**src/rtl/masked_sum_sequencer.sv**
```systemverilog
// Purpose : sums the mask-enabled signed lanes of one frame, one lane per cycle, and reports sum, lane count and result width.
// Latency : frame accepted at edge k -> out_valid first high after edge k+NUM_INPUT+1 (mask does not change timing).
// Backpressure: one frame in flight; in_ready only in IDLE; result held in DONE until out_valid&&out_ready.
//
// Ports:
//   clk, rst_n            clock, asynchronous active-low reset
//   in_valid/in_ready     frame handshake; in_data carries NUM_INPUT signed lanes, in_mask enables lanes
//   out_valid/out_ready   result handshake
//   out_sum               signed sum of enabled lanes (SUM_W bits, cannot overflow)
//   out_count             number of enabled lanes
//   out_width             ORI_WIDTH plus growth bits needed for out_count lanes
//   busy                  frame in ACCUM or DONE
module masked_sum_sequencer #(
    parameter  int NUM_INPUT = 8,
    parameter  int ORI_WIDTH = 16,
    localparam int SUM_W     = ORI_WIDTH + $clog2(NUM_INPUT),
    localparam int CNT_W     = $clog2(NUM_INPUT + 1)
) (
    input  logic                           clk,
    input  logic                           rst_n,
    input  logic                           in_valid,
    output logic                           in_ready,
    input  logic [NUM_INPUT*ORI_WIDTH-1:0] in_data,
    input  logic [NUM_INPUT-1:0]           in_mask,
    output logic                           out_valid,
    input  logic                           out_ready,
    output logic signed [SUM_W-1:0]        out_sum,
    output logic [CNT_W-1:0]               out_count,
    output logic [7:0]                     out_width,
    output logic                           busy
);

    typedef enum logic [1:0] {IDLE, ACCUM, DONE} state_t;

    localparam logic [CNT_W-1:0] LANES = CNT_W'(NUM_INPUT);

    state_t                         state;
    logic [NUM_INPUT*ORI_WIDTH-1:0] data_q;
    logic [NUM_INPUT-1:0]           mask_q;
    logic [CNT_W-1:0]               idx;
    logic [CNT_W-1:0]               cnt;
    logic signed [SUM_W-1:0]        acc;
    logic signed [SUM_W-1:0]        lane_ext;

    // The frame is shifted down one lane per cycle, so the current lane is always the bottom slice.
    assign lane_ext = {{(SUM_W-ORI_WIDTH){data_q[ORI_WIDTH-1]}}, data_q[ORI_WIDTH-1:0]};

    // ORI_WIDTH + g, where g = 0 for count<=1, else the smallest g with 2^g >= count.
    function automatic logic [7:0] width_of(input logic [CNT_W-1:0] c);
        int g;
        g = 0;
        for (int i = 0; i < CNT_W; i++) begin
            if ((1 << g) < int'(c)) g = g + 1;
        end
        return 8'(ORI_WIDTH + g);
    endfunction

    always_ff @(posedge clk or negedge rst_n) begin
        if (!rst_n) begin
            state     <= IDLE;
            in_ready  <= 1'b1;
            out_valid <= 1'b0;
            busy      <= 1'b0;
            out_sum   <= '0;
            out_count <= '0;
            out_width <= '0;
            data_q    <= '0;
            mask_q    <= '0;
            idx       <= '0;
            cnt       <= '0;
            acc       <= '0;
        end else begin
            case (state)
                IDLE: begin
                    if (in_valid) begin
                        data_q   <= in_data;
                        mask_q   <= in_mask;
                        acc      <= '0;
                        cnt      <= '0;
                        idx      <= '0;
                        in_ready <= 1'b0;
                        busy     <= 1'b1;
                        state    <= ACCUM;
                    end
                end
                ACCUM: begin
                    if (idx == LANES) begin
                        // All lanes consumed; this cycle publishes the result and its width.
                        out_sum   <= acc;
                        out_count <= cnt;
                        out_width <= width_of(cnt);
                        out_valid <= 1'b1;
                        state     <= DONE;
                    end else begin
                        if (mask_q[0]) begin
                            acc <= acc + lane_ext;
                            cnt <= cnt + CNT_W'(1);
                        end
                        data_q <= data_q >> ORI_WIDTH;
                        mask_q <= mask_q >> 1;
                        idx    <= idx + CNT_W'(1);
                    end
                end
                DONE: begin
                    if (out_ready) begin
                        out_valid <= 1'b0;
                        busy      <= 1'b0;
                        in_ready  <= 1'b1;
                        state     <= IDLE;
                    end
                end
                default: begin
                    state <= IDLE;
                end
            endcase
        end
    end

endmodule

```
**config.mk**
```make
export PLATFORM = asap7
export DESIGN_NAME = masked_sum_sequencer
export DESIGN_NICKNAME = d
export VERILOG_FILES = /design/src/rtl/masked_sum_sequencer.sv
export SDC_FILE = /design/constraint.sdc
export NUM_CORES = 1
export LEC_CHECK = 0
export BUFFER_PORTS_ARGS = -buffer_cell BUFx4_ASAP7_75t_R
export CAP_MARGIN = 20
export CORE_ASPECT_RATIO = 0.6
export CORE_MARGIN = 1.2
export CORE_UTILIZATION = 45
export CORNER = BC
export DETAILED_ROUTE_END_ITERATION = 10
export HOLD_SLACK_MARGIN = 6.0
export PLACE_DENSITY = 0.66
export SETUP_SLACK_MARGIN = 10.0
export SYNTH_ARGS = -nofsm -noshare
export SYNTH_HDL_FRONTEND = slang
export SYNTH_SLANG_ARGS = --single-unit
export TNS_END_PERCENT = 5
```
**constraint.sdc**
```tcl
# times in ps, capacitances in fF
create_clock -name clk -period 290 [get_ports clk]
set_input_delay 29 -clock clk [delete_from_list [all_inputs] [get_ports clk]]
set_output_delay 29 -clock clk [all_outputs]
set_load 2 [all_outputs]
```
==> results of run 1 <==
[area by class of cell]
class,count,area (um2)
Inverter,80,3.514
Timing Repair Buffer,359,32.19
Fill cell,1813,149.2
Clock inverter,13,2.158
Tap cell,108,3.149
Tie cell,199,8.704
Clock buffer,19,5.715
Multi-Input combinational cell,714,78.92
Sequential cell,195,73.92
[final timing paths]
kind	endpoint	startpoint	slack, ps
hold reg to reg	out_width[2]$_DFFE_PN0P_	out_width[2]$_DFFE_PN0P_	38
min in group asynchronous	in_ready$_DFFE_PN1P_	rst_n	16
hold / removal	data_q[121]$_DFFE_PN0P_	in_data[121]	6
max in group asynchronous	out_count[3]$_DFFE_PN0P_	rst_n	192
setup / recovery	data_q[23]$_DFFE_PN0P_	state[0]$_DFFE_PN0P_	-18
setup reg to reg	data_q[23]$_DFFE_PN0P_	state[0]$_DFFE_PN0P_	-18
[worst register-to-register path, delay by kind of cell (launching register included)]
| family | cells | stage delay, ps |
|---|---|---|
| AO/OA/AOI/OAI | 1 | 136 |
| buffers and inverters | 2 | 46 |
| flip-flops | 1 | 45 |
| AND/OR/NAND/NOR | 3 | 59 |
[cells in the final DEF, fill, tap and decap left out, types with 19 or more instances in the layout]
cell type and count:
DFFASRHQNx1 195, TIEHIx1 195, BUFx4 169, BUFx2 159
NAND2x1 149, OA211x2 130, AOI21x1 128, INVx1 79
AO21x1 38, OA21x2 32, AND2x2 24, OAI21x1 24
BUFx3 20, AND3x1 19
[synthesized netlist by cell type (all sizes together), types with 4 or more instances]
cell type  count  share of area
NOR2          17         0.0091
OR2           11         0.0059
OR3           16         0.0086
AO21          40          0.022
OR4            8         0.0050
NAND2        151          0.081
OA211        130          0.093
AO211          8          0.011
AND3          19          0.010
AND2          25          0.013
OAI22          4         0.0036
OAI21         24          0.017
AND4          12         0.0075
AO22          17          0.014
OA21          32          0.020
INV           80          0.021
XOR2          14          0.014
AOI21        128          0.091
BUF           95          0.043
MAJ            8         0.0064
AO221          6         0.0054
DFFASRHQN    195           0.45
XNOR2         16          0.016
[through the flow]
stage,setup TNS [ps],power [uW],util
finish,-379.9,7865,0.5827
global route,0,8113,0.5827
CTS,0,7836,0.5827
detailed placement,0,6714,0.5282
global placement,0,6677,0.5282
floorplan,0,6081,-
[power by group]
| part | leakage (uW) | switching, uW | internal [uW] | total [uW] |
|---|---|---|---|---|
| Clock | 0.00683 | 469 | 602 | 1070 |
| Combinational | 0.0739 | 2320 | 2160 | 4490 |
| Sequential | 0.0228 | 515 | 1790 | 2310 |
| Total | 0.103 | 3310 | 4560 | 7870 |
[cell families after synthesis]
| kind of cell | Yosys count |
|---|---|
| AND/OR/NAND/NOR | 266 |
| adder cells (fa/ha/maj) | 9 |
| buffers and inverters | 175 |
| other | 2 |
| XOR/XNOR | 30 |
| flip-flops | 195 |
| AO/OA/AOI/OAI | 409 |
[layer usage]
metal | part of all wire | routed length, um
M2 | 0.43 | 1717
M3 | 0.43 | 1748
M4 | 0.099 | 400
M5 | 0.042 | 171
M6 | 0 | 0
M7 | 0 | 0
[flip-flops by register name (all words and copies together) (netlist names)]
name and cells:
data_q 128, mask_q 8, cnt 4, idx 4, out_valid 1, state 2
out_width 4, out_sum 19, busy 1, out_count 4, in_ready 1, acc 19
[what timing repair did]
item / CTS / global route
hold buffers: 159 / 0
setup buffers: 0 / 0
endpoints found under the hold margin: 189 / 0
==> impl_metrics.json, run 1 <==
{
  "leakage_uw": 0.1035,
  "p_per_area_nw_per_um2": 37760,
  "rsz0062_at_grt": "no",
  "hold_violations": 0,
  "r2r_cells": 6,
  "grt_use_m2": 0.2829,
  "core_area_um2": 357.4,
  "grt_use_m3": 0.1750,
  "start_kind": "register",
  "fin_skew_ps": 9.325,
  "worstHoldPathType": "in2reg",
  "synth_ff_type": "DFFASRHQNx1",
  "placed_area_um2": 188.8,
  "worstMarginPinSlew_ps": 334.2,
  "post-route-period-util": 1.061,
  "synth-seq-cells": 195,
  "yosys.cell_types.count": 45,
  "slowest_stage": "DFFASRHQNx1",
  "die-area_um2": 463.3,
  "max_freq_ghz": 3.251,
  "placed_cells": 1496,
  "criticalPathCategory": "reg2reg",
  "drtAntennaViolNets": 0,
  "postSynthAreaPerCell_um2": 0.1505,
  "die-width_um": 27,
  "crit_cells": 6,
  "violations": "max-slew violations, negative setup slack",
  "cap_violations": 0,
  "top_usage_layer": "M2",
  "final_cells": 1687,
  "path_clk_slew_ps": 15,
  "crit_family": "simple AND/OR/NAND/NOR gates",
  "htree_levels": 4,
  "hold_slack_ps": 6.038,
  "place_ws_ps": 29.78,
  "start_util": 0.4571,
  "arrival_ps": 349,
  "status": "finished with violations",
  "relSlewSlack": -0.04432,
  "grt_use_m4": 0.02516,
  "synth_xor_area_frac": 0.02962,
  "clockBufferDepth": 2,
  "vias": 12740,
  "cts_resized": 0,
  "ys_seq_area_frac": 0.4524,
  "irDropWorstVdd_uv": 11990,
  "syn_to_final_growth_pct": 27.46,
  "first_pass_iters": 4,
  "grt_pass1_vias": 11170,
  "min_period_ps": 307.6,
  "synthSimpleGateAreaFrac": 0.1466,
  "layout-drive-gt1-share": 0.4110,
  "syn_inst": 1086,
  "syn_area_um2": 163.4,
  "synth_comb_area_leader": "compound AO/OA/AOI/OAI gates",
  "drcViolationCount": 0,
  "max_stage_delay_ps": 45,
  "setup_viol": 36,
  "crit_path_end_kind": "register",
  "slew_viol_final": 19,
  "final_nets": 1707,
  "fin_ws_ps": -17.57,
  "routed_wl_um": 4036,
  "grt_use_total": 0.1040,
  "cts_tree": "built",
  "synth_compound_area_frac": 0.2984,
  "grt_max_degree": 86,
  "worstPathMaxFanout": 85,
  "synthArstFlopShare": 1.000,
  "die_y_um": 17.16,
  "worstPathRequired_ps": 332,
  "grt_overflow": 0,
  "path_cells": "INVx1 -> NAND2x2 -> OR2x2 -> AND2x4 -> BUFx6f -> AOI21x1",
  "clk-insertion-delay-late_ps": 66,
  "rows": 54,
  "synth_fa_ha_area_frac": 0.007674,
  "dp_hpwl_um": 2889,
  "fin_area_um2": 208.3,
  "gp_congestion": 0.5892,
  "port_buffers": 169,
  "grt_pass1_wl_um": 6130,
  "clockRootBuffer": "BUFx8",
  "clock-sinks": 195,
  "yosysWarningCount": 1,
  "numCtsBuffers": 17,
  "n_antenna_cell": 0,
  "vias_per_cell": 7.549,
  "ioPinCount": 174,
  "drt_iter0_drc": 408,
  "post_drt_wl_per_cell_um": 2.392,
  "whs_path_depth": 4,
  "path_buf_inv": 2
}
No activity file was read; power rests on OpenSTA's default activity.
==> run 2, diff against run 1 <==
Settings changed: CORE_MARGIN 1.2 to 3.
Clock period 290 ps to 330 ps, I/O delays scaled along.
==> run 2 against run 1 <==
Against the previous run: critical path type unchanged; die area up 37%; the run now ends clean; wire length up 5.7%; clock skew down 1.7 ps; non-clock buffer count down 23; clock-buffer cell count unchanged; critical endpoint is now data_q[106]$_DFFE_PN0P_; final cell count down 1.5%; largest cell class unchanged.
==> impl_metrics.json, run 2 (synthesis results as in run 1) <==
{
  "status": "finished, final reports clean",
  "layout-drive-gt1-share": 0.4023,
  "timing.setup.tns_ps": 0,
  "first_pass_iters": 4,
  "worstPathMaxFanout": 60,
  "post-route-period-util": 0.9068,
  "worstHoldPathType": "in2async",
  "clock-sinks": 195,
  "drtAntennaViolNets": 0,
  "reg.largest.list": "data_q: 128 flops, acc: 19 flops, out_sum: 19 flops",
  "vias_per_cell": 7.602,
  "drt_iter0_drc": 405,
  "htree_levels": 4,
  "largest_reg_flops": 128,
  "leakage_uw": 0.1022,
  "path_clk_slew_ps": 14,
  "fin_skew_ps": 7.605,
  "arrival_ps": 345,
  "cts_setup_buffers": 0,
  "crit-reg2reg-launch": "state[1]$_DFFE_PN0P_",
  "min_period_ps": 299.2,
  "wl_m4_um": 516,
  "numCtsBuffers": 17,
  "max_freq_ghz": 3.342,
  "hold_slack_ps": 6.175,
  "m2Wirelength_um": 1728,
  "vias": 12640,
  "die_y_um": 20.76,
  "final_nets": 1684,
  "ioPinCount": 174,
  "r2r_cells": 7,
  "irDropWorstVdd_uv": 13100,
  "fin_ws_ps": 30.75,
  "n_antenna_cell": 0,
  "grt_max_degree": 74,
  "clockRootBuffer": "BUFx8",
  "die-area_um2": 635.3,
  "final_util": 0.5891,
  "syn_to_final_growth_pct": 26.76,
  "die-width_um": 30.60,
  "r2r_end": "data_q[106]$_DFFE_PN0P_",
  "worstMarginPinSlew_ps": 249.8,
  "setup_viol": 0,
  "start_util": 0.4647,
  "layout_common_cells": "DFFASRHQNx1, TIEHIx1, BUFx4, NAND2x1, BUFx2",
  "criticalPathCategory": "reg2reg",
  "rsz0062_at_grt": "no",
  "rows": 53,
  "place_ws_ps": 43.44,
  "r2r_slack_ps": 31,
  "cts_tree": "built",
  "post_drt_wl_per_cell_um": 2.568,
  "routed_wl_um": 4268,
  "clk-insertion-delay-late_ps": 63,
  "cap_violations": 0,
  "worstPathRequired_ps": 376,
  "grt_pass1_vias": 11060,
  "core_area_um2": 351.6,
  "endpoint": "data_q[106]$_DFFE_PN0P_",
  "dp_hpwl_um": 3195,
  "cp-startpoint": "state[1]$_DFFE_PN0P_",
  "hold_violations": 0,
  "start_kind": "register",
  "slew_viol_final": 0,
  "m3WireLength_um": 1775,
  "relSlewSlack": 0.2195,
  "gp_congestion": 0.5648,
  "p_per_area_nw_per_um2": 33110,
  "grt_pass1_wl_um": 6385,
  "port_buffers": 169,
  "grt_overflow": 0,
  "crit_path_end_kind": "register",
  "regMostFlops": "data_q",
  "clockBufferDepth": 2,
  "drcViolationCount": 0,
  "grt_use_total": 0.07925
}
-- run 2: area by class of cell --
class                           count  area, um2
Fill cell                        1786      144.5
Multi-Input combinational cell    714      78.92
Sequential cell                   195      73.92
Timing Repair Buffer              336      30.27
Tie cell                          199      8.704
Clock buffer                       19      5.774
Inverter                           80      3.514
Tap cell                          106      3.091
Clock inverter                     13      2.931
-- run 2: stage by stage --
step                power [uW]  cell area [um2]  instances
global placement          5808            187.8       1485
CTS                       6845            206.5       1654
detailed placement        5848            187.8       1485
floorplan                 5344            172.0       1283
global route              7089            207.1       1662
finish                    6857            207.1       1662
-- run 2: timing repair --
item	4_1_cts	5_1_grt
endpoints found under the hold margin	156	11
hold buffers	137	8
gates resized for setup	0	0
-- run 2: worst min-delay path by stage --
stage	slack [ps]	to	startpoint	cells after the start
3_3_place_gp	38	out_width[2]$_DFFE_PN0P_	out_width[2]$_DFFE_PN0P_	1
6_report	6	out_sum[15]$_DFFE_PN0P_	rst_n	3
5_1_grt	7	data_q[59]$_DFFE_PN0P_	in_data[59]	4
3_5_place_dp	38	out_width[2]$_DFFE_PN0P_	out_width[2]$_DFFE_PN0P_	1
2_1_floorplan	7	in_ready$_DFFE_PN1P_	rst_n	0
4_1_cts	6	data_q[59]$_DFFE_PN0P_	in_data[59]	4
-- run 2: layer usage --
layer / GRT usage / part of all wire / vias to the layer above
M2: 0.1989 / 0.40 / 7074
M4: 0.03199 / 0.12 / 174
M6: 0 / 0 / 0
M1: - / - / 4508
M7: 0 / 0 / -
M5: 0.03171 / 0.058 / 2
M3: 0.1301 / 0.42 / 877
-- run 2: worst max-delay path, cell delays in order (launching register included) --
cell and delay, ps:
DFFASRHQNx1 56, NAND2x2 30, OR2x2 27, AND2x4 29, INVx2 33, BUFx6f 34
OA211x2 43, AOI21x1 9
-- run 2: power breakdown --
| part | switching, uW | internal [uW] | total [uW] |
|---|---|---|---|
| registers | 477 | 1580 | 2050 |
| logic | 1980 | 1860 | 3840 |
| clock network | 425 | 539 | 964 |
| total | 2880 | 3980 | 6860 |
